### src/rtl/dds_pkg.sv
// dds_pkg: waveform mode encoding and register address map for dds_multi
package dds_pkg;
  typedef enum logic [1:0] {SINE, SAW, TRI, SQUARE} mode_t;
  localparam logic [1:0] A_FTW  = 2'd0;
  localparam logic [1:0] A_OFF  = 2'd1;
  localparam logic [1:0] A_MODE = 2'd2;
  localparam logic [1:0] A_RSVD = 2'd3;
endpackage

### src/rtl/dds_sine_rom.sv
// dds_sine_rom: quarter-wave sine magnitude ROM, round(full_scale*sin), registered output
module dds_sine_rom #(
  parameter int AW = 6,
  parameter int DW = 7
) (
  input  logic          CLK,
  input  logic [AW-1:0] addr,
  output logic [DW-1:0] data
);
  localparam int DEPTH = 1 << AW;
  typedef logic [DEPTH-1:0][DW-1:0] rom_t;
  function automatic rom_t gen_rom();
    rom_t r;
    for (int i = 0; i < DEPTH; i++)
      r[i] = DW'($rtoi(real'((1 << DW) - 1) * $sin(6.283185307179586 * i / (4.0 * DEPTH)) + 0.5));
    return r;
  endfunction
  localparam rom_t ROM = gen_rom();
  logic [DW-1:0] data_q, data_d;
  always_comb data_d = ROM[addr];
  always_ff @(posedge CLK) data_q <= data_d;
  assign data = data_q;
endmodule

### src/rtl/dds_multi.sv
// dds_multi: time-multiplexed multi-channel DDS (sine/saw/triangle/square), 3-cycle sample pipeline
// Define DDS_PHASE_DITHER_EN to add LFSR dither below the lookup truncation point.
module dds_multi
  import dds_pkg::*;
#(
  parameter int NCH   = 2,
  parameter int PW    = 24,
  parameter int OW    = 8,
  parameter int LUTAW = 8
) (
  input  logic          CLK,
  input  logic          RST_N,
  input  logic          en,
  input  logic          wr_en,
  input  logic [3:0]    wr_ch,
  input  logic [1:0]    wr_addr,
  input  logic [PW-1:0] wr_data,
  output logic [OW-1:0] C,
  output logic          v,
  output logic [3:0]    ch
);
  localparam int CW = NCH > 1 ? $clog2(NCH) : 1;
  localparam int NS = 1 << CW;
  localparam int QW = LUTAW - 2;
  localparam logic [OW-1:0] HALF = OW'(1) << (OW - 1);
  localparam logic [OW-2:0] PEAK = '1;
  logic [PW-1:0] acc_q [NS], acc_d [NS];
  logic [PW-1:0] ftw_q [NS], ftw_d [NS];
  logic [PW-1:0] off_q [NS], off_d [NS];
  mode_t mode_q [NS], mode_d [NS];
  logic [CW-1:0] slot_q, slot_d, wi;
  logic v1_q, v1_d, v2_q, v2_d, v_q, v_d;
  logic [CW-1:0] ch1_q, ch1_d, ch2_q, ch2_d, ch_q, ch_d;
  mode_t mode1_q, mode1_d, mode2_q, mode2_d;
  logic [LUTAW-1:0] p1_q, p1_d, p2_q, p2_d;
  logic [OW-1:0] c_q, c_d;
  logic [PW-1:0] next_acc, dith;
  logic [QW-1:0] rom_addr;
  logic [OW-2:0] rom_data, mag, tri_bits;
`ifdef DDS_PHASE_DITHER_EN
  localparam logic [PW-1:0] DMASK = {PW{1'b1}} >> LUTAW;
  logic [15:0] lfsr_q, lfsr_d;
  always_comb lfsr_d = {lfsr_q[14:0], lfsr_q[15] ^ lfsr_q[13] ^ lfsr_q[12] ^ lfsr_q[10]};
  always_ff @(posedge CLK) lfsr_q <= !RST_N ? 16'hACE1 : lfsr_d;
  assign dith = PW'(lfsr_q) & DMASK;
`else
  assign dith = '0;
`endif
  // Registers read here are pre-write, so a same-slot write lands on the channel's next slot.
  always_comb begin
    acc_d = acc_q;
    ftw_d = ftw_q;
    off_d = off_q;
    mode_d = mode_q;
    wi = wr_ch[CW-1:0];
    next_acc = acc_q[slot_q] + ftw_q[slot_q];
    slot_d = !en ? slot_q : slot_q == CW'(NCH - 1) ? '0 : slot_q + 1'b1;
    if (en) acc_d[slot_q] = next_acc;
    if (wr_en && 5'(wr_ch) < 5'(NCH)) begin
      ftw_d[wi] = wr_addr == A_FTW ? wr_data : ftw_q[wi];
      off_d[wi] = wr_addr == A_OFF ? wr_data : off_q[wi];
      mode_d[wi] = wr_addr == A_MODE ? mode_t'(wr_data[1:0]) : mode_q[wi];
    end
    v1_d = en;
    ch1_d = slot_q;
    mode1_d = mode_q[slot_q];
    p1_d = LUTAW'((next_acc + off_q[slot_q] + dith) >> (PW - LUTAW));
    v2_d = v1_q;
    ch2_d = ch1_q;
    mode2_d = mode1_q;
    p2_d = p1_q;
    rom_addr = p1_q[QW] ? QW'(~p1_q[QW-1:0] + 1'b1) : p1_q[QW-1:0];
    mag = p2_q[QW] && p2_q[QW-1:0] == '0 ? PEAK : rom_data;
    tri_bits = (OW - 1)'({p2_q[LUTAW-2:0], {(OW - 1){1'b0}}} >> (LUTAW - 1));
    c_d = mode2_q == SINE ? (p2_q[LUTAW-1] ? HALF - OW'(mag) : HALF + OW'(mag))
        : mode2_q == SAW  ? OW'({p2_q, {OW{1'b0}}} >> LUTAW)
        : mode2_q == TRI  ? {p2_q[LUTAW-1] ? ~tri_bits : tri_bits, 1'b0}
        : {OW{p2_q[LUTAW-1]}};
    v_d = v2_q;
    ch_d = ch2_q;
  end
  dds_sine_rom #(.AW(QW), .DW(OW - 1)) u_rom (
    .CLK (CLK),
    .addr(rom_addr),
    .data(rom_data)
  );
  always_ff @(posedge CLK) begin
    if (!RST_N) begin
      acc_q <= '{default: '0};
      ftw_q <= '{default: '0};
      off_q <= '{default: '0};
      mode_q <= '{default: SINE};
      slot_q <= '0;
      v1_q <= 1'b0;
      v2_q <= 1'b0;
      v_q <= 1'b0;
      ch1_q <= '0;
      ch2_q <= '0;
      ch_q <= '0;
      mode1_q <= SINE;
      mode2_q <= SINE;
      p1_q <= '0;
      p2_q <= '0;
      c_q <= '0;
    end else begin
      acc_q <= acc_d;
      ftw_q <= ftw_d;
      off_q <= off_d;
      mode_q <= mode_d;
      slot_q <= slot_d;
      v1_q <= v1_d;
      v2_q <= v2_d;
      v_q <= v_d;
      ch1_q <= ch1_d;
      ch2_q <= ch2_d;
      ch_q <= ch_d;
      mode1_q <= mode1_d;
      mode2_q <= mode2_d;
      p1_q <= p1_d;
      p2_q <= p2_d;
      c_q <= c_d;
    end
  end
  assign C = c_q;
  assign v = v_q;
  assign ch = 4'(ch_q);
endmodule

### config.mk
export PLATFORM = ihp-sg13g2
export DESIGN_NAME = dds_multi
export DESIGN_NICKNAME = d
export VERILOG_FILES = /design/src/rtl/dds_pkg.sv /design/src/rtl/dds_sine_rom.sv /design/src/rtl/dds_multi.sv
export SDC_FILE = /design/constraint.sdc
export NUM_CORES = 1
export LEC_CHECK = 0
export ABC_AREA = 0
export BUFFER_PORTS_ARGS = -buffer_cell sg13g2_buf_4
export CORE_UTILIZATION = 63
export DETAILED_ROUTE_END_ITERATION = 8
export MAX_ROUTING_LAYER = Metal4
export PLACE_DENSITY = 0.82
export SLEW_MARGIN = 30
export SYNTH_ARGS = -nofsm -noshare
export SYNTH_HDL_FRONTEND = slang
export SYNTH_SLANG_ARGS = --single-unit
### constraint.sdc
create_clock -name CLK -period 3.2 [get_ports CLK]
set_input_delay 0.48 -clock CLK [delete_from_list [all_inputs] [get_ports CLK]]
set_output_delay 0.48 -clock CLK [all_outputs]
set_load 0.02 [all_outputs]
; ---- Yosys cells after proc, flatten, opt, wreduce, memory -nomap -nowiden
; Memory sizes are Yosys's and may differ from the RTL's. A register that Yosys moved wholly into a read port is not among the register bits.
; Cells that the tools add are included.
; W data, S select, Z words.
[classes]
add_sub_neg = 6
eq_ne = 4
mux = 42
reduce_logical = 7
order_cmp = 5
n_bitwise = 4
[ops]
columns = operator, n
row1 = $mux W24, 19
row2 = $bwmux W48, 3
row3 = $add A24 B24 Y24, 2
row4 = $demux W24 S1, 2
row5 = $mux W8, 4
row6 = $mux W2, 8
row7 = $mux W7, 2
row8 = $add A8 B7 Y8 const A, 1
row9 = $sub A8 B7 Y8 const A, 1
row10 = $not A7 Y7, 1
row11 = $add A6 B1 Y6 const B, 1
row12 = $logic_not A6 Y1, 1
row13 = $mux W6, 1
row14 = $not A6 Y6, 1
row15 = $bwmux W4, 1
row16 = $eq A2 B1 Y1 const B, 2
row17 = $eq A2 B2 Y1 const B, 2
row18 = $ge A2 B2 Y1 const B, 2
row19 = $logic_and A1 B1 Y1, 4
row20 = $logic_not A2 Y1, 2
row21 = $lt A2 B1 Y1 const B, 2
row22 = $lt A4 B2 Y1 const B, 1
row23 = $not A1 Y2, 2
row24 = $demux W2 S1, 1
row25 = other kinds (2), 2
[word_totals]
ff_bits = 183
inputBits = 34
romBits = 448
wordCells = 89
mem_count = 1
[memory_table]
columns = memory, depth, width, rd, rd_ports_with_merged_regs, wr, line_no
row1 = (no name shown), 64, 7, 1, 1, 0, dds_sine_rom.sv:20  ; always_comb data_d = ROM[addr];

; ---- Longest topological paths before layout
; Gate-level depths: netlist of run 1.
[depth]
word_depth = 6
ltp_mapped = 24
mapped_depth_nobuf = 17

; ---- Modules after synthesis
; Synthesis of run 1 repeated with hierarchy kept, for this count alone.
[hier_totals]
cells_unflattened = 1871
hier_area_um2 = 25168.4
[modules_own_cells]
columns = module, seq_area_each_um2, area_each_um2, cells_per_inst, n_inst
row1 = dds_multi, 8965.0, 23715.1, 1755, 1
row2 = dds_sine_rom, 342.9, 1453.3, 116, 1

; ---- Worst setup path after synthesis of run 1
; OpenSTA, ideal clock, no wires.
[synth_path]
path_type = register -> register
startpoint = reg slot_q (netlist: ch1_d)
endpoint = reg p1_q[7]
n_path_buf = 7
arrival_time_ps = 2489
t_required_ps = 3076
setup_slack_ps = 587
setup_ps = 124
stages_incl_launch_ff = 25
path_cell_list = dfrbpq_1 buf_8 inv_4 buf_8 mux2_1 buf_2 nor2_1 inv_1 a221oi_1 buf_2 o21ai_1 buf_4 a21o_1 a22oi_1 buf_4 nand4_1 nand4_1 buf_2 mux2_1 a22oi_1 nand4_1 nor3_2 a221oi_1 or3_1 a21oi_2
[synth_via]
elab_chain_cells = 6
[synth_rtl]
columns = element, line_no
row1 = "start, declared", dds_multi.sv:31  ; logic [CW-1:0] slot_q, slot_d, wi;
row2 = "start signal, assigned", dds_multi.sv:110  ; slot_q <= slot_d;
row3 = $not A1 Y2 (not written as such) *, "dds_multi.sv:56, dds_multi.sv:67"
row4 = $mux W24 (not written as such) (3 in a row), dds_multi.sv:56  ; next_acc = acc_q[slot_q] + ftw_q[slot_q];
row5 = $add A24 B24 Y24, dds_multi.sv:56
row6 = $add A24 B24 Y24 *, dds_multi.sv:67  ; p1_d = LUTAW'((next_acc + off_q[slot_q] + dith) >> (PW - LUTAW));
row7 = "end signal, assigned", dds_multi.sv:119  ; p1_q <= p1_d;
row8 = "end, declared", dds_multi.sv:35  ; logic [LUTAW-1:0] p1_q, p1_d, p2_q, p2_d;
; Every way passes the cells marked *; elsewhere a longest branch is shown, timed or not. The select of a mux whose other input is x is not followed.
; A chain may end at the register's enable or synchronous reset.

; ---- Final worst setup path of run 1
; Same ends and word-level chain as after synthesis.

==> results of run 1 <==
## cell usage after synthesis
library cell / instances
sg13g2_a21oi_1: 305
sg13g2_nand2_1: 234
sg13g2_nor2_1: 207
sg13g2_buf_1: 200
sg13g2_dfrbpq_1: 190
sg13g2_o21ai_1: 139
sg13g2_nand2b_1: 114
sg13g2_xnor2_1: 73
sg13g2_nor2b_1: 65
sg13g2_nor3_1: 52
sg13g2_and2_1: 49
sg13g2_a221oi_1: 41
sg13g2_nand3_1: 38
sg13g2_mux2_1: 36
sg13g2_a22oi_1: 34
sg13g2_inv_1: 33
sg13g2_xor2_1: 31
sg13g2_a21o_1: 28
sg13g2_buf_2: 28
sg13g2_or2_1: 22
sg13g2_buf_4: 18
sg13g2_nand4_1: 17
sg13g2_and3_1: 10
sg13g2_nand3b_1: 8
sg13g2_a21oi_2: 6
sg13g2_nor4_1: 6
sg13g2_and4_1: 5
sg13g2_buf_8: 5
sg13g2_or3_1: 4
sg13g2_or4_1: 4
sg13g2_nand2_2: 3
sg13g2_nor4_2: 3
sg13g2_and3_2: 1
sg13g2_inv_4: 1
sg13g2_nor3_2: 1
sg13g2_tiehi: 1
sg13g2_tielo: 1
## worst max-delay path, delay by kind of cell, from the launching register on
family / cells / cell delay [ns]
flip-flops: 1 / 0.24
buffers and inverters: 6 / 0.61
AO/OA/AOI/OAI: 7 / 0.93
AND/OR/NAND/NOR: 9 / 1.13
## power by group through the flow
stage / combinational [mW] / sequential, mW / clock (mW)
3_5_place_dp: 0.565 / 3.36 / 0
3_3_place_gp: 0.550 / 3.36 / 0
6_report: 0.591 / 3.33 / 2.25
2_1_floorplan: 0.429 / 3.35 / 0
4_1_cts: 0.570 / 3.33 / 2.27
5_1_grt: 0.651 / 3.34 / 2.38
## registers in the layout (all words and copies together) (netlist names)
register    flops
acc_q          48
ftw_q          48
off_q          48
C               8
p1_q            8
p2_q            8
u_rom.data      7
mode_q          4
mode1_q         2
mode2_q         2
ch1_d           1
ch1_q           1
ch2_q           1
ch_q            1
v               1
v1_q            1
v2_q            1
## metal layers
layer / track usage / routed length, µm
Metal3: 0.182 / 22500
Metal2: 0.310 / 26900
Metal5: - / 0
Metal4: 0.00282 / 3170
## logic make-up after synthesis
logic type / Yosys count / synth area share
compound gates: 553 / 0.207
xor+xnor: 104 / 0.0575
buf+inv: 285 / 0.0866
flops: 190 / 0.354
mux: 36 / 0.0249
other cells: 2 / 0.000553
simple gates: 843 / 0.269
## per-stage QoR
step / power (mW) / utilization / instances / setup TNS [ns] / instance area (µm²)
after floorplan: 3.77 / - / 2204 / 0 / 27700
after global placement: 3.91 / 0.674 / 2172 / 0 / 27500
after detailed placement: 3.93 / 0.674 / 2172 / 0 / 27500
after CTS: 6.17 / 0.712 / 2227 / 0 / 29000
after global routing: 6.36 / 0.720 / 2258 / -0.304 / 29400
final: 6.18 / 0.720 / 2258 / 0 / 29400
## final timing paths
path	startpoint	endpoint	slack [ns]	cells past startpoint
worst max register to register	ch1_d$_SDFFE_PN0P_	p1_q[7]$_SDFF_PN0_	0.14	22
worst max-delay path	ch1_d$_SDFFE_PN0P_	p1_q[7]$_SDFF_PN0_	0.14	22
worst min register to register	p1_q[7]$_SDFF_PN0_	p2_q[7]$_SDFF_PN0_	0.26	1
worst min-delay path	p1_q[7]$_SDFF_PN0_	p2_q[7]$_SDFF_PN0_	0.26	1
## cells in the final DEF (no fill, tap or decap), types with 6 or more instances in the layout
cell             count
sg13g2_buf_1       196
sg13g2_mux2_1       35
sg13g2_inv_1        35
sg13g2_xnor2_1      73
sg13g2_nor2b_1      65
sg13g2_nand2_1     233
sg13g2_buf_8        34
sg13g2_a21o_1       27
sg13g2_and3_1       10
sg13g2_nand4_1      17
sg13g2_and2_1       49
sg13g2_nor2_1      207
sg13g2_nand3b_1      8
sg13g2_a21oi_1     303
sg13g2_nand3_1      38
sg13g2_nor3_2        6
sg13g2_or2_1        22
sg13g2_a221oi_1     41
sg13g2_a21oi_2       8
sg13g2_buf_4        45
sg13g2_nor3_1       47
sg13g2_o21ai_1     139
sg13g2_dfrbpq_1    189
sg13g2_xor2_1       31
sg13g2_buf_16       16
sg13g2_buf_2        12
sg13g2_nand2b_1    114
sg13g2_a22oi_1      34
sg13g2_tiehi       190
## what timing repair did
action                     in CTS  in global routing
setup buffers                   4                 31
pin swaps                       2                 38
setup endpoints to repair       1                 11
resized for setup               1                 17
## area by class of cell
type	instances	area share
tie	193	0.0477
clock inverter	2	0.000371
clock buffer	49	0.0512
inverter	34	0.00649
sequential	190	0.317
multi-input combinational	1536	0.502
timing repair buffer	254	0.0752
==> results by stage, run 1 <==
STA:
- The number of max-fanout violations in the final report is 1.
- Setup repair after global routing could not meet its margin everywhere.
- Measured against its own limit, the worst slew margin works out to 0.805.
- The slew at the pin closest to its max-slew limit is 0.490 ns.
- The tightest hold path in the finished design has a slack of 0.255 ns.
- The top achievable clock speed is between 300 and 400 MHz.
- The final critical-path required period is 3.06 ns.
- The count of final max-slew check failures is 0.
- The setup slack of the critical path after layout is ~0.14 ns.
- The worst clock skew is about 0.027 ns.
- The final setup violation count is 0.
- The share of the clock period used by the worst path after layout is 0.955.
- The number of endpoints with negative hold slack in the final report is 0.

Synth:
- The count of cell types in the netlist is 37.
- In this run, synthesis produced a sequential element count of between 150 and 200.
- By area the synthesized netlist is led by sg13g2_dfrbpq_1 (35%), sg13g2_a21oi_1 (11%), sg13g2_nand2_1 (6.5%).
- The part of the Yosys area used for sequential elements is 0.354.
- The synthesized area divided by synthesized cell count is 13.0 µm².
- Summing every instance area after synthesis gives 26300 µm².
- The top cell type by total area after synthesis is sg13g2_dfrbpq_1.
- Synthesis produced a netlist whose cell count is about 2000.
- The count of warnings emitted by yosys is 1.
- The area share of the largest cell type after synthesis is 0.354.

Clock tree:
- The maximum count of clock buffers along a single path is 3.
- CTS built an H-tree with a depth of 5.
- The root buffer cell chosen for the clock tree is sg13g2_buf_8.
- The total of hold buffers inserted after clock tree synthesis is 0.
- After clock tree synthesis, the clock-pin slew on the worst setup and hold paths is ~0.030 ns.
- For the worst-skew pair, the clock arrives at the later sink with an insertion delay of 0.39 ns.
- The CTS tree is done.
- The CTS sink count is 190.
- The number of buffers inserted during clock tree synthesis is 49.

Floorplan:
- The horizontal extent of the die is ~240 µm.
- The die is between 200 and 250 µm tall.
- The initial utilization of the core area, before any placement, comes to 0.644.
- The die covers between 50000 and 60000 µm².
- The core region area is slightly above 40000 µm².
- The design received a total of 0 well taps at floorplan.
- The I/O pin total is 47.
- The total number of placement rows is 53.

Finish:
- The area of all sequential standard cells is 9310 µm².
- The number of antenna diodes in the final layout is 0.
- The proportion of layout cells with a drive suffix above 1 is 0.0598.
- The layout-stage area growth over the synthesis result is 11.8%.
- The multi-input combinational cells in the finished layout cover a total of 14700 µm².
- Counting the fill cells in the layout gives about 2000.
- The layout net count is 2292.

Detailed routing:
- The number of DRC violations after detailed-routing iteration 0 is 971.
- The total DRC errors in the routed layout is 0.
- For this run, the detailed router's first-pass iteration total came to 5.
- The final layout contains routed wiring with a total length of 52.6 mm.
- After detailed routing, the average wire length per cell comes to 23.3 µm.
- Using the TritonRoute via totals, the vias-per-cell ratio works out to between 6 and 7.
- Once detail routing completed, the nets flagged for antenna violations numbered 0.
- The routed via count is 14095.

Min path:
- The worst min-delay path category is flop to flop.

Worst setup path:
- The critical path arrival is 3.30 ns.
- The signal on the critical path passes through buf_2 -> buf_1 -> nand3b_1 -> and4_1 -> nand3_1 -> nand2_2 -> a221oi_1 -> buf_2 -> buf_1 -> o21ai_1 -> buf_2 -> nand2_2 -> a21o_2 -> buf_1 -> o21ai_1 -> nand2_2 -> o21ai_1 -> nand4_1 -> nor3_2 -> a221oi_1 -> or3_1 -> a21oi_2.
- The slowest stage of the critical path is the sg13g2_dfrbpq_2 cell.
- The critical path start-end classification is flop to flop.
- The worst setup path is captured at a flop.
- The highest fanout seen on the critical path is 8.
- STA classifies the critical path startpoint as a flop.
- The largest single stage delay on the critical path is 0.24 ns.
- Data on the critical path is required at its endpoint by 3.44 ns.

Place:
- Port buffering added 43 buffers.
- At the placement stage, the worst setup path has a slack of ~0.038 ns.
- At the end of routability-driven placement, the weighted congestion stood at 0.642.
- The wire-length estimate of the detail-placed layout is roughly 40 mm.

Global route:
- The first global-routing pass estimated 84.7 mm of wire.
- The global routing usage summed across all routing layers is 0.167.
- The total grt overflow is 0.
- The largest net degree at the start of global routing is 17.
- The initial antenna violation count came to 0.
- The number of global-route vias before repair is 13512.

Outcome:
- The final reports fail on max-fanout violations.
- The run finished, with violations left.

Power:
- Of the total power, combinational logic draws 0.096.
- Of the total power, registers draw 0.540.
- In this run the power density over the cells is 210 nW/µm².
- The internal power of the cells totals 5.00 mW.
- The fraction of power consumed by the clock network is 0.365.
- The leakage power of the design is roughly 860 nW.
- Across the VDD grid, the largest voltage drop is 6.38 mV.
- Summed over all nets, the switching power comes to 1.17 mW.
- Of the total power, the share spent switching nets is 0.190.

Job:
- The max-cap violation count is 0.
Note: power is estimated with default switching activity, not from simulation.
==> run 2: changes to the inputs <==
CORE_UTILIZATION = 35   (was 63)
PLACE_DENSITY = unset   (was 0.82)
==> run 2 against run 1 <==
Effect of this change: the run still ends with max-fanout violations unresolved; count of clock-buffer cells in the layout did not move; flip-flop and latch count did not move; first-iteration DRC count fell by 16%; critical path type unchanged; largest cell class unchanged; largest power group unchanged.
==> results by stage, run 2 (synthesis gave the netlist of run 1 again) <==
Outcome:
- The flow ran to the end, but the final reports show violations.
- The final reports fail on max-fanout violations.

Floorplan:
- The core region area is 74500 µm² (+83%).
- The total number of placement rows is 72 (+36%).
- The inserted tap cell count is 0 (unchanged).
- The die extent in y is 309 µm (+29%).
- The I/O pin total is 47 (unchanged).
- The overall die area is 95500 µm² (+67%).
- The horizontal extent of the die is 309 µm (+29%).
- The effective utilization at floorplan is 0.353 (-0.291).

Worst setup path:
- The register-to-register setup slack is 0.21 ns (+0.07 ns).
- The critical path start-end classification is flop to flop.
- The critical path's largest stage delay came to 0.22 ns (-0.02 ns).
- The highest fanout seen on the critical path is 8 (unchanged).
- The critical path arrival came to 3.25 ns (-0.05 ns).
- The critical path goes through buf_8 -> nand3b_1 -> and4_1 -> a22oi_1 -> nand3_1 -> a221oi_1 -> buf_2 -> o21ai_1 -> a21o_1 -> a22oi_1 -> buf_1 -> nand3_1 -> nand4_1 -> buf_1 -> mux2_1 -> nor2_1 -> and4_1 -> nor3_2 -> a221oi_1 -> or3_1 -> a21oi_2.
- The startpoint class of the critical path is a flop.
- The cell with the biggest individual delay on the critical path is sg13g2_dfrbpq_2.
- The worst setup path is captured at a flop.
- The number of buffer and inverter stages on the critical path was 4 (-2).
- The worst register-to-register path ends at p1_q[7]$_SDFF_PN0_.
- The required time at the worst-slack endpoint is 3.46 ns (+0.02 ns).
- The count of cells along the worst register-to-register path was 21 (-4.5%).
- The launching point of the worst reg2reg path is ch1_d$_SDFFE_PN0P_.
- On the critical path the largest part of the delay comes from simple AND/OR/NAND/NOR gates.

Min path:
- The hold-critical path endpoint is ch_q$_SDFF_PN0_.
- The startpoint identified for the worst hold timing path is ch2_q$_SDFF_PN0_.
- The count of cells along the worst hold path was 1 (unchanged).
- The min-delay analysis places its worst path in the category flop to flop.

Clock tree:
- The maximum count of clock buffers along a single path is 3 (unchanged).
- The number of buffers inserted during clock tree synthesis came to 49 (unchanged).
- The clock input transition at the sequential cells of the worst setup and hold paths is 0.03 ns (about the same).
- The clock latency on the worst-skew pair is 0.40 ns (about the same).
- TritonCTS built the clock tree.
- The count of H-tree levels built during CTS was 5 (unchanged).
- The cell chosen for the clock root is sg13g2_buf_8.
- The total of hold buffers inserted after clock tree synthesis was 0 (unchanged).
- The CTS sink count is 190 (unchanged).

STA:
- The share of the clock period used by the worst path after layout is 0.934 (-0.0213).
- The number of endpoints with negative hold slack in the final report is 0 (unchanged).
- The worst hold margin is 0.260 ns (+0.00493 ns).
- The worst clock skew came to 0.0277 ns (+0.000559 ns).
- The top achievable clock speed is 335 MHz (+2.3%).
- The slew at the pin closest to its max-slew limit is 0.635 ns (+0.145 ns).
- The total negative slack for setup checks is 0 ns (unchanged).
- The final setup violation count is 0 (unchanged).
- The count of final max-slew check failures came to 0 (unchanged).
- The headroom to the max-slew limit is 0.747 (-0.0579).
- The number of max-fanout violations in the final report is 1 (unchanged).
- The final critical-path required period is 2.99 ns (-0.0682 ns).

Global route:
- The global routing usage summed across all routing layers is 0.100 (-0.0664).
- The first-pass GRT wire length is 84.6 mm (about the same).
- The largest net degree at the start of global routing came to 17 (unchanged).
- The initial antenna violation count is 0 (unchanged).
- The number of global-route vias before repair is 13353 (-1.2%).
- The total grt overflow is 0 (unchanged).

Place:
- The port buffer count came to 43 (unchanged).
- The routability congestion estimate from global placement is 0.592 (-7.7%).
- The half-perimeter wire length after placement is 41.5 mm (+4.3%).

Detailed routing:
- The average wire per cell in the routed design was 23.6 µm (+1.4%).
- The number of DRC violations after detailed-routing iteration 0 came to 819 (-16%).
- The number of detailed-route iterations in the first pass is 5 (unchanged).
- The routed via count is 13827 (-1.9%).
- The post-detailed-route count of antenna-violating nets is 0 (unchanged).
- The total routed wirelength is 53.5 mm (+1.8%).
- The routed via count divided by cell count came to 6.10 (-2.3%).
- The total DRC errors in the routed layout was 0 (unchanged).

Finish:
- The multi-input combinational cell area is 14700 µm² (-0.50%).
- The number of inserted filler cells in the final layout is 4823 (+150%).
- The antenna diode instance count was 0 (unchanged).
- The area of all sequential standard cells is 9320 µm² (about the same).
- The largest registers in the layout are acc_q (48), ftw_q (48), off_q (48).
- The proportion of layout cells with a drive suffix above 1 came to 0.0604 (+0.000645).
- The layout net count is 2301 (+0.39%).
- The layout-stage area growth over the synthesis result is 12.0%.
- The library cells used most frequently in the layout, excluding fill and tap cells, are sg13g2_a21oi_1 (305), sg13g2_nand2_1 (234), sg13g2_nor2_1 (207), sg13g2_buf_1 (196), sg13g2_tiehi (190).
- Leaving out fill and tap cells, the most frequent cell in the layout is sg13g2_a21oi_1.

Power:
- The overall power of the completed layout was 6.19 mW (+0.27%).
- The power density over cell area came to 210 nW/µm² (about the same).
- The leakage power of the design is 2920 nW (+240%).
- The largest voltage drop on the vdd net is 8.39 mV (+31%).

Job:
- The max-cap violation count is 0 (unchanged).
-- run 2: area by class of cell --
cell class	count	area share
multi-input cells	1536	0.499
clock inverters	2	0.000370
tie cells	193	0.0476
flip-flops and latches	190	0.317
clock buffers	49	0.0511
inverters	34	0.00647
repair buffers	263	0.0793
-- run 2: per-layer routing --
layer,up-vias,wire [µm],share of wire,global-route usage
Metal1,7192,-,-,-
Metal3,394,23400,0.44,0.116
Metal2,6241,27900,0.52,0.179
Metal5,-,0,0,-
Metal4,0,2160,0.040,0.00111
-- run 2: worst max path at each step --
stage                           startpoint                  to  slack, ns  depth (start not counted)
floorplan               ch1_d$_SDFFE_PN0P_  p1_q[7]$_SDFF_PN0_       0.59                         24
global placement        ch1_d$_SDFFE_PN0P_  p1_q[7]$_SDFF_PN0_       0.08                         19
detailed placement      ch1_d$_SDFFE_PN0P_  p1_q[7]$_SDFF_PN0_      0.002                         18
CTS                     ch1_d$_SDFFE_PN0P_  p1_q[7]$_SDFF_PN0_      0.007                         19
global route        ftw_q[27]$_SDFFE_PN0P_  p1_q[7]$_SDFF_PN0_      -0.06                         19
finish                  ch1_d$_SDFFE_PN0P_  p1_q[7]$_SDFF_PN0_       0.21                         21
-- run 2: repair_timing --
| action | in CTS | in global routing |
|---|---|---|
| gates resized for setup | 0 | 8 |
| setup endpoints to repair | 1 | 9 |
| setup buffers | 2 | 34 |
| pin swaps | 2 | 27 |
-- run 2: power breakdown --
part           switching (mW)  internal, mW  total [mW]
combinational           0.364         0.221       0.586
sequential             0.0374          3.30        3.33
clock                   0.781          1.49        2.27
-- run 2: per-stage QoR --
step                cell area [µm²]  instances  setup WS (ns)   util
CTS                           29100       2233        0.00688  0.391
detailed placement            27600       2180        0.00213  0.371
global placement              27600       2180         0.0814  0.371
global route                  29400       2267        -0.0550  0.395
floorplan                     27700       2204          0.587      -
finish                        29400       2267          0.211  0.395
==> run 3: changes to the inputs <==
==> constraint.sdc (replaced) <==
create_clock -name CLK -period 2.6 [get_ports CLK]
set_input_delay 0.26 -clock CLK [delete_from_list [all_inputs] [get_ports CLK]]
set_output_delay 0.26 -clock CLK [all_outputs]
set_load 0.02 [all_outputs]
==> run 3 against run 2 <==
Effect of this change: the flow finishes with violations (max-fanout violations, negative setup slack); sequential share of layout area is 1.8 points lower; die area stayed put; hold slack worse by 0.19 ns; non-clock buffer count is 216 higher; count of clock-buffer cells in the layout stayed put; first-iteration DRC count is 2.0% higher; maximum frequency is 0.17% lower; clock power is 22% higher; cell count is 9.5% higher; core utilization is 2.4 points higher; critical endpoint unchanged; largest power group unchanged.
==> results by stage, run 3 (synthesis gave the netlist of run 1 again) <==
Floorplan:
- The core region area was 74500 µm² (unchanged).
- The overall die area is 95500 µm² (unchanged).
- The die extent in y is 309 µm (unchanged).
- The I/O pin total is 47 (unchanged).
- The inserted tap cell count is 0 (unchanged).
- The total number of placement rows came to 72 (unchanged).
- The horizontal extent of the die is 309 µm (unchanged).
- The effective utilization at floorplan is 0.353 (unchanged).

Place:
- The routability congestion estimate from global placement is 0.602 (+1.6%).
- The port buffer count was 43 (unchanged).
- The half-perimeter wire length after placement is 44.1 mm (+6.2%).
- The post-placement cell count is 2405 (+10%).

Job:
- The max-cap violation count came to 0 (unchanged).

Clock tree:
- The number of buffers inserted during clock tree synthesis is 49 (unchanged).
- The cell chosen for the clock root is sg13g2_buf_8.
- The CTS sink count is 190 (unchanged).
- The clock input transition at the sequential cells of the worst setup and hold paths is 0.03 ns (about the same).
- TritonCTS built the clock tree.
- The maximum count of clock buffers along a single path is 3 (unchanged).
- The clock latency on the worst-skew pair is 0.38 ns (-0.02 ns).
- The count of H-tree levels built during CTS is 5 (unchanged).
- The total of hold buffers inserted after clock tree synthesis is 0 (unchanged).

Finish:
- The layout net count is 2517 (+9.4%).
- The leading cell type in the layout, fill and taps excluded is sg13g2_buf_1.
- The count of non-filler cells in the finished layout was 2483 (+9.5%).
- Compared with the post-synthesis result, the final layout area differs by 18.9%.
- The top cell types in the final layout, fill and taps aside, are sg13g2_buf_1 (389), sg13g2_a21oi_1 (303), sg13g2_nand2_1 (230), sg13g2_nor2_1 (206), sg13g2_tiehi (190).
- The proportion of layout cells with a drive suffix above 1 came to 0.0685 (+0.00803).
- The antenna diode instance count is 0 (unchanged).
- The largest registers in the layout are acc_q (48), ftw_q (48), off_q (48).

Detailed routing:
- The number of DRC violations after detailed-routing iteration 0 is 835 (+2.0%).
- The routed via count was 14552 (+5.2%).
- The average wire per cell in the routed design came to 22.4 µm (-5.0%).
- The number of detailed-route iterations in the first pass is 5 (unchanged).
- The total routed wire length on the Metal2 layer was 29.4 mm (+5.3%).
- The total DRC errors in the routed layout was 0 (unchanged).
- The sum of Metal3 wire segment lengths after detailed routing is 24.0 mm (+2.6%).
- The Metal4 wirelength from detailed routing is 2.23 mm (+3.3%).
- The post-detailed-route count of antenna-violating nets is 0 (unchanged).
- The routed via count divided by cell count was 5.86 (-3.9%).
- The total routed wirelength is 55.7 mm (+4.1%).

Worst setup path:
- The required time at the worst-slack endpoint is 2.86 ns (-0.60 ns).
- The highest fanout seen on the critical path is 8 (unchanged).
- The count of cells along the worst register-to-register path is 24 (+14%).
- The capture instance of the worst register-to-register path is p1_q[7]$_SDFF_PN0_.
- The register-to-register setup slack was -0.39 ns (-0.61 ns).
- The worst register-to-register path begins at ch1_d$_SDFFE_PN0P_.
- The critical path is of the flop to flop type.
- The kind of capture point of the worst setup path is a flop.
- The startpoint class of the critical path is a flop.
- The critical path arrival is 3.25 ns (about the same).

STA:
- The worst hold margin is 0.0673 ns (-0.193 ns).
- The number of max-fanout violations in the final report came to 1 (unchanged).
- The number of endpoints with negative hold slack in the final report is 0 (unchanged).
- The final critical-path required period is 2.99 ns (+0.00524 ns).
- The share of the clock period used by the worst path after layout is 1.15 (+0.218).
- Setup repair after global routing could not meet its margin everywhere.
- The setup slack of the critical path after layout is -0.395 ns (-0.605 ns).
- The final setup violation count came to 13 (+13).
- The top achievable clock speed was 334 MHz (-0.17%).
- The slew at the pin closest to its max-slew limit came to 0.435 ns (-0.200 ns).
- The count of final max-slew check failures is 0 (unchanged).
- The worst clock skew is 0.00938 ns (-0.0183 ns).
- The headroom to the max-slew limit is 0.826 (+0.0797).

Min path:
- The tightest min-delay check is of the primary input to flop type.
- The count of cells along the worst hold path is 2 (+1).
- For hold timing, the worst endpoint is v1_q$_SDFF_PN0_.
- The hold path startpoint is en.

Power:
- The leakage power of the design is 2830 nW (-2.9%).
- The largest voltage drop on the vdd net is 6.83 mV (-19%).
- The power density over cell area is 244 nW/µm² (+16%).

Global route:
- The global routing usage summed across all routing layers was 0.105 (+0.00492).
- The largest net degree at the start of global routing is 17 (unchanged).
- The initial antenna violation count is 0 (unchanged).
- The number of global-route vias before repair is 14421 (+8.0%).
- The first-pass GRT wire length is 89.3 mm (+5.5%).
- The total grt overflow is 0 (unchanged).

Outcome:
- The final reports fail on max-fanout violations, negative setup slack.
- The run finished, with violations left.
==> run 3: cell count changes in the layout (fill, tap and decap cells not counted), sizes merged <==
cell	change
buf	+216
==> run 3: worst max-delay path: stages (launching register included) <==
cell	delay, ns
sg13g2_dfrbpq_2	0.25
sg13g2_buf_8	0.11
sg13g2_buf_8	0.08
sg13g2_a21oi_1	0.07
sg13g2_a22oi_1	0.12
sg13g2_buf_1	0.09
sg13g2_nor3_1	0.11
sg13g2_a221oi_1	0.09
sg13g2_buf_2	0.11
sg13g2_o21ai_1	0.11
sg13g2_buf_4	0.13
sg13g2_buf_8	0.07
sg13g2_nand2_2	0.04
sg13g2_a21o_2	0.21
sg13g2_buf_8	0.11
sg13g2_o21ai_1	0.05
sg13g2_nand4_1	0.15
sg13g2_buf_4	0.13
sg13g2_mux2_1	0.14
sg13g2_a22oi_1	0.12
sg13g2_nand4_1	0.16
sg13g2_nor3_2	0.10
sg13g2_a221oi_1	0.07
sg13g2_or3_1	0.18
sg13g2_a21oi_2	0.07
==> run 3: layout make-up <==
| class | instances | area (µm²) |
|---|---|---|
| Tie cell | 193 | 1400 |
| Timing Repair Buffer | 479 | 4050 |
| Inverter | 34 | 198 |
| Multi-Input combinational cell | 1536 | 14800 |
| Clock inverter | 2 | 10.9 |
| Fill cell | 4710 | 43200 |
| Sequential cell | 190 | 9310 |
| Clock buffer | 49 | 1500 |
==> run 3: what timing repair did <==
action,in CTS,in global routing
endpoints found under the hold margin,0,0
pin swaps,20,24
resized for setup,11,29
setup buffers,14,15
endpoints found under the setup margin,14,16
==> run 3: worst max path at each step <==
stage               slack (ns)  cells after the start                from            endpoint
finish                   -0.39                     24  ch1_d$_SDFFE_PN0P_  p1_q[7]$_SDFF_PN0_
detailed placement       -0.37                     20  ch1_d$_SDFFE_PN0P_  p1_q[7]$_SDFF_PN0_
global route             -0.62                     23  ch1_d$_SDFFE_PN0P_  p1_q[7]$_SDFF_PN0_
global placement         -0.24                     22  ch1_d$_SDFFE_PN0P_  p1_q[7]$_SDFF_PN0_
floorplan                0.001                     23  ch1_d$_SDFFE_PN0P_  p1_q[7]$_SDFF_PN0_
CTS                      -0.23                     21  ch1_d$_SDFFE_PN0P_  p1_q[7]$_SDFF_PN0_
==> run 3: per-stage QoR <==
step,total power [mW],utilization,TNS [ns],setup WS (ns),area (µm²)
after floorplan,4.65,-,0,0.00117,27700
after global placement,4.87,0.394,-1.60,-0.238,29300
after detailed placement,4.88,0.394,-3.14,-0.370,29300
after CTS,7.66,0.416,-1.73,-0.231,31000
after global routing,7.91,0.419,-6.81,-0.623,31200
final,7.63,0.419,-3.40,-0.395,31200
==> run 3: metal layers <==
metal   global-route usage  vias up  share of wire
Metal3               0.121      367           0.43
Metal4             0.00111        0          0.040
Metal5                   -        -              0
Metal2               0.190     6551           0.53
Metal1                   -     7634              -
==> run 3: where the power goes <==
group          total [mW]  internal (mW)  switching, mW
sequential           4.10           4.06         0.0430
combinational       0.770          0.303          0.467
clock                2.76           1.83          0.928
